File: src/rtl/multicycle_core.sv
// rtl/multicycle_core.sv - multi-cycle RV32I-subset core: fetch/decode/execute/writeback FSM with fetch handshake

module decoder (
  input  logic [31:0] instr,
  output logic [4:0]  rs1,
  output logic [4:0]  rs2,
  output logic [4:0]  rd,
  output logic [31:0] imm,
  output logic [3:0]  alu_op,
  output logic        alumux1,
  output logic        alumux2
);
  localparam logic [6:0] OPC_OP_IMM = 7'h13;
  localparam logic [6:0] OPC_OP     = 7'h33;
  localparam logic [6:0] OPC_LUI    = 7'h37;
  localparam logic [6:0] OPC_AUIPC  = 7'h17;
  localparam logic [3:0] ALU_PASSB  = 4'b1111;

  logic [2:0] funct3;

  always_comb begin
    funct3  = instr[14:12];
    rs1     = instr[19:15];
    rs2     = instr[24:20];
    rd      = 5'd0;
    imm     = {{20{instr[31]}}, instr[31:20]};
    alu_op  = 4'b0000;
    alumux1 = 1'b0;
    alumux2 = 1'b1;
    // Unsupported opcodes keep rd=0 so they retire as no-ops.
    case (instr[6:0])
      OPC_OP_IMM: begin
        rd     = instr[11:7];
        alu_op = {(funct3 == 3'b101) && instr[30], funct3};
      end
      OPC_OP: begin
        rd      = instr[11:7];
        alumux2 = 1'b0;
        alu_op  = {((funct3 == 3'b000) || (funct3 == 3'b101)) && instr[30], funct3};
      end
      OPC_LUI: begin
        rd     = instr[11:7];
        imm    = {instr[31:12], 12'd0};
        alu_op = ALU_PASSB;
      end
      OPC_AUIPC: begin
        rd      = instr[11:7];
        imm     = {instr[31:12], 12'd0};
        alumux1 = 1'b1;
      end
      default: ;
    endcase
  end
endmodule

module alu (
  input  logic [3:0]  op,
  input  logic [31:0] a,
  input  logic [31:0] b,
  output logic [31:0] y
);
  logic signed [31:0] a_s;

  always_comb begin
    a_s = a;
    case (op)
      4'b0000: y = a + b;
      4'b1000: y = a - b;
      4'b0001: y = a << b[4:0];
      4'b0010: y = {31'd0, $signed(a) < $signed(b)};
      4'b0011: y = {31'd0, a < b};
      4'b0100: y = a ^ b;
      4'b0101: y = a >> b[4:0];
      4'b1101: y = a_s >>> b[4:0];
      4'b0110: y = a | b;
      4'b0111: y = a & b;
      4'b1111: y = b;
      default: y = a + b;
    endcase
  end
endmodule

module regfile (
  input  logic        clk,
  input  logic [4:0]  read_addr1,
  input  logic [4:0]  read_addr2,
  input  logic [4:0]  write_addr,
  input  logic [31:0] write_data,
  output logic [31:0] read_data1,
  output logic [31:0] read_data2,
  output logic [31:0] x1_data
);
  logic [31:0] regs [32];

  // No reset: architectural registers survive a core reset.
  always_ff @(posedge clk) begin
    if (write_addr != 5'd0) regs[write_addr] <= write_data;
  end

  assign read_data1 = (read_addr1 == 5'd0) ? 32'd0 : regs[read_addr1];
  assign read_data2 = (read_addr2 == 5'd0) ? 32'd0 : regs[read_addr2];
  assign x1_data    = regs[1];
endmodule

module multicycle_core #(
  parameter logic [31:0] PC_RESET = 32'h0000_0000,
  parameter logic [31:0] PC_STEP  = 32'd4,
  parameter int          IMEM_AW  = 8,
  parameter int          TIMEOUT  = 16,
  parameter int          RET_W    = 32
) (
  input  logic               clk,
  input  logic               rst,
  output logic               imem_req,
  output logic [IMEM_AW-1:0] imem_addr,
  input  logic               imem_valid,
  input  logic [31:0]        imem_data,
  input  logic               halt,
  input  logic               step,
  output logic [31:0]        pc_address,
  output logic [31:0]        alu_output,
  output logic [31:0]        reg1_output,
  output logic               retire,
  output logic [RET_W-1:0]   retired,
  output logic               halted,
  output logic               fault
);
  localparam int WAIT_W = (TIMEOUT > 1) ? $clog2(TIMEOUT) : 1;
  localparam logic [WAIT_W-1:0] WAIT_LAST = WAIT_W'((TIMEOUT > 0) ? TIMEOUT - 1 : 0);

  typedef enum logic [2:0] {
    S_FETCH, S_DECODE, S_EXECUTE, S_WRITEBACK, S_HALT, S_FAULT
  } state_t;

  state_t            state;
  logic [31:0]       pc;
  logic [31:0]       ir;
  logic [31:0]       aluout;
  logic [WAIT_W-1:0] wait_cnt;

  logic [4:0]  rs1, rs2, rd;
  logic [31:0] imm, rs1_data, rs2_data, op1, op2, alu_y;
  logic [3:0]  alu_op;
  logic        alumux1, alumux2;
  logic [4:0]  write_addr;

  decoder u_decoder (
    .instr(ir), .rs1(rs1), .rs2(rs2), .rd(rd), .imm(imm),
    .alu_op(alu_op), .alumux1(alumux1), .alumux2(alumux2)
  );

  assign write_addr = (state == S_WRITEBACK) ? rd : 5'd0;

  regfile u_regfile (
    .clk(clk), .read_addr1(rs1), .read_addr2(rs2),
    .write_addr(write_addr), .write_data(aluout),
    .read_data1(rs1_data), .read_data2(rs2_data), .x1_data(reg1_output)
  );

  assign op1 = alumux1 ? pc : rs1_data;
  assign op2 = alumux2 ? imm : rs2_data;

  alu u_alu (.op(alu_op), .a(op1), .b(op2), .y(alu_y));

  // Gated by rst so the request drops during reset yet rises in the first cycle after release.
  assign imem_req   = rst && (state == S_FETCH);
  assign imem_addr  = pc[IMEM_AW+1:2];
  assign pc_address = pc;
  assign alu_output = aluout;

  always_ff @(posedge clk or negedge rst) begin
    if (!rst) begin
      state    <= S_FETCH;
      pc       <= PC_RESET;
      ir       <= 32'd0;
      aluout   <= 32'd0;
      retired  <= '0;
      retire   <= 1'b0;
      halted   <= 1'b0;
      fault    <= 1'b0;
      wait_cnt <= '0;
    end else begin
      retire <= 1'b0;
      case (state)
        S_FETCH: begin
          if (imem_valid) begin
            ir       <= imem_data;
            wait_cnt <= '0;
            state    <= S_DECODE;
          end else if (TIMEOUT != 0 && wait_cnt == WAIT_LAST) begin
            wait_cnt <= '0;
            fault    <= 1'b1;
            state    <= S_FAULT;
          end else begin
            wait_cnt <= wait_cnt + 1'b1;
          end
        end
        S_DECODE: state <= S_EXECUTE;
        S_EXECUTE: begin
          aluout <= alu_y;
          retire <= 1'b1;
          state  <= S_WRITEBACK;
        end
        S_WRITEBACK: begin
          pc      <= pc + PC_STEP;
          retired <= retired + 1'b1;
          if (halt) begin
            halted <= 1'b1;
            state  <= S_HALT;
          end else begin
            state  <= S_FETCH;
          end
        end
        S_HALT: begin
          if (!halt || step) begin
            halted <= 1'b0;
            state  <= S_FETCH;
          end
        end
        S_FAULT: ;
        default: state <= S_FETCH;
      endcase
    end
  end
endmodule

File: config.mk
export PLATFORM = ihp-sg13g2
export DESIGN_NAME = multicycle_core
export DESIGN_NICKNAME = d
export VERILOG_FILES = /design/src/rtl/multicycle_core.sv
export SDC_FILE = /design/constraint.sdc
export NUM_CORES = 2
export LEC_CHECK = 0
export ABC_AREA = 1
export BUFFER_PORTS_ARGS = -buffer_cell sg13g2_buf_2
export CAP_MARGIN = 20
export CORE_MARGIN = 22
export CORE_UTILIZATION = 45
export DETAILED_ROUTE_END_ITERATION = 7
export HOLD_SLACK_MARGIN = 0.02
export PLACE_DENSITY_LB_ADDON = 0.1
export SYNTH_ARGS = -nofsm -noshare
export SYNTH_HDL_FRONTEND = slang
export SYNTH_SLANG_ARGS = --single-unit
File: constraint.sdc
create_clock -name clk -period 4.3 [get_ports clk]
set_clock_uncertainty 0.05 [all_clocks]
set_input_delay 0.86 -clock clk [delete_from_list [all_inputs] [get_ports clk]]
set_output_delay 0.86 -clock clk [all_outputs]
set_load 0.02 [all_outputs]
==> qor.txt <==
outcome: complete, but fails checks
violations in the final reports: max-fanout violations, negative setup slack
Net Sw Frac: 38.97%
sequential power share: 33.4%
remaining global-route overflow: 0
Via density: 6.674
Initial Util: 45.17%
Gate power share: 45.0%
Clock Pin Slew Worst Setup and Hold Paths: 0.03 ns
fin crit period: 4.392 ns
DR iter-0 viols: 6871
area delta synth->final: 19.23%
Final Slew Violations: 0
DRT Pass-1 Iters: 5
Core Rows: 138
antenna viol nets, final: 0
commonest cells after routing, fill and taps aside: 1773 x o21ai_1, 1695 x nand2_1, 1410 x buf_1
Max Clock Freq: 227.7 MHz
syn avg cell area: 14.03 µm²
port bufs: 174
CTS sink cnt: 1128
WHS: 0.2296 ns
largest net degree at the start of global routing: 17
cell area after synthesis: 0.1232 mm²
GP Congestion: 0.5970
Pint: 29.43 mW
vias in the first global route: 69210
max-cap violation count: 0
PwrDens: 328.5 mW/mm²
Core Footprint: 0.2727 mm²
final setup vio count: 5
YS warnings: 2
DRC viols: 0
Register Area: 0.05526 mm²
crit-path max FO: 8
Pleak: 8547 nW
Final WS setup: -0.09160 ns
TAP cells: 0
clock group share of total power: 21.5%
Vias: 73510
Slew @ Worst Pin: 0.8593 ns
max-fanout violation count: 1
Die ar.: 0.3217 mm²
most common cell after layout, fill and taps aside: o21ai_1
GR Util All Layers: 16.06%
relative slew slack: 65.73%
DR WL/cell: 37.59 µm
final hold vios: 0
Layout fillers: 15940
Num CTS Buffers: 190
hold crit path type: register to register
CP endpoint kind: register
post-synthesis cell type count: 39
Skew-Pair Late Insertion Delay: 0.45 ns
IO Pins: 177
HPWL after DPL: 329100 µm
most frequent CP cell: buf_1
prevailing post-synth register cell: dfrbpq_1
Inst Count DP: 10680
die width: 567.2 µm
final worst-path cycle share: 102.1%
clock root cell: buf_16
FF+latch count, synth: 1128
drt total wl: 414000 µm
CP max-delay cell: nand4_1
Syn Inst Count: 8779
area of the multi-input gates: 0.05607 mm²
WS Path Type: register to register
post-synthesis sequential area ratio: 44.87%
initial antenna violation count: 3
Critical Path Start Type: register
RSZ-0062 raised after global routing: yes
first-pass GRT wire length: 577400 µm
chip height: 567.2 µm
CTS tree: built
maximum VDD drop: 16.78 mV
layout cell share with drive strength beyond 1: 8.081%
Clock Tree Buf Depth: 4
worst endpoint required time: 4.52 ns
CTS H-tree depth: 5
Final #Nets: 11040
net switching power: 18.80 mW
Worst EP arrival: 4.61 ns
Largest stage delay, worst path: 0.30 ns
Non-Filler Instances: 11010
## cells by family after synthesis
family | count (synthesis) | share of synthesized area (%)
AO/OA/AOI/OAI | 3059 | 23.86
XOR/XNOR | 64 | 0.7543
buffers and inverters | 1393 | 9.886
flip-flops | 1128 | 44.87
multiplexers | 16 | 0.2357
other | 2 | 0.01179
AND/OR/NAND/NOR | 3117 | 20.39
## power by group through the flow
stage,sequential [mW],combinational [mW],clock (mW)
3_5_place_dp,16.2,20.0,0
5_1_grt,16.2,23.4,10.8
3_3_place_gp,16.2,20.0,0
4_1_cts,16.1,20.4,10.4
2_1_floorplan,16.1,12.3,0
6_report,16.1,21.7,10.4
## cell usage after synthesis, types with 4 or more instances
master	n	area share [%]
nand2_2	74	0.65
and4_1	5	0.059
xnor2_1	50	0.59
nor2b_1	72	0.53
nand2_1	1724	10
nor4_1	23	0.20
buf_2	119	0.88
a21o_1	95	0.98
inv_8	7	0.10
nand4_1	82	0.72
a21oi_1	719	5.3
buf_1	495	2.9
xor2_1	14	0.17
nand3b_1	20	0.21
dfrbpq_1	1128	45
or2_1	7	0.052
inv_2	16	0.094
o21ai_1	1773	13
a22oi_1	350	3.1
buf_16	4	0.15
buf_4	141	1.7
inv_1	510	2.3
nor2_2	14	0.12
nor3_1	52	0.38
nand3_1	508	3.7
and3_1	11	0.11
and2_1	42	0.31
nor2_1	304	1.8
buf_8	91	1.7
inv_4	10	0.088
a21oi_2	4	0.047
a221oi_1	118	1.4
nand2b_1	176	1.3
mux2_1	16	0.24
## stage by stage
stage	TNS, ns	total power, mW	worst slack [ns]	util [%]	area, µm²
global placement	-3.456	36.18	-0.4798	49.73	135600
CTS	0	46.91	0.001303	53.35	145500
finish	-0.1837	48.24	-0.09160	53.86	146900
detailed placement	-4.133	36.25	-0.4532	49.74	135600
global route	-3.025	50.33	-0.3223	53.85	146800
floorplan	0	28.35	0.5009	-	130400
## critical path, delay by kind of cell, from the launching register on
kind / cells / cell delay, ns
compound gates: 4 / 0.49
buf+inv: 21 / 1.95
flops: 1 / 0.24
simple gates: 12 / 1.49
## sequential cells by signal, summed over array words and instances, names as in the netlist
name,count
fault,1
alu_output,32
wait_cnt,4
u_regfile.regs,992
pc_address,30
retire,1
halted,1
retired,32
ir,32
state,3
## what timing repair did
item	in CTS	in global routing
setup buffers	66	97
hold buffers	0	0
pin swaps	17	57
endpoints found under the setup margin	21	39
gates cloned	0	0
gates resized for setup	44	192
## layout make-up
class,count,share of cell area [%]
Sequential cell,1128,37.63
Antenna cell,1,0.003707
Inverter,543,2.135
Timing Repair Buffer,1889,10.87
Multi-Input combinational cell,6256,38.18
Clock buffer,203,6.270
Tie cell,994,4.913
## per-layer routing
metal | up-vias | share of wire, % | track usage (%) | wire length, µm
Metal3 | 4293 | 47 | 27.65 | 194900
Metal5 | - | 0.97 | 0.3739 | 4036
Metal1 | 34270 | - | - | -
Metal4 | 214 | 9.2 | 1.737 | 38160
Metal2 | 34730 | 43 | 35.25 | 176900
## path summary, 6_finish.rpt
| kind | cells after the start | from | slack (ns) | end |
|---|---|---|---|---|
| setup / recovery | 37 | ir[22] | -0.09 | alu_output[13] |
| hold / removal | 1 | retired[31] | 0.23 | retired[31] |
| setup reg to reg | 37 | ir[22] | -0.09 | alu_output[13] |
| hold reg to reg | 1 | retired[31] | 0.23 | retired[31] |
| max in group asynchronous | 5 | rst | 2.37 | ir[10] |
| min in group asynchronous | 1 | rst | 0.64 | retired[13] |
Note: power is estimated with default switching activity, not from simulation.
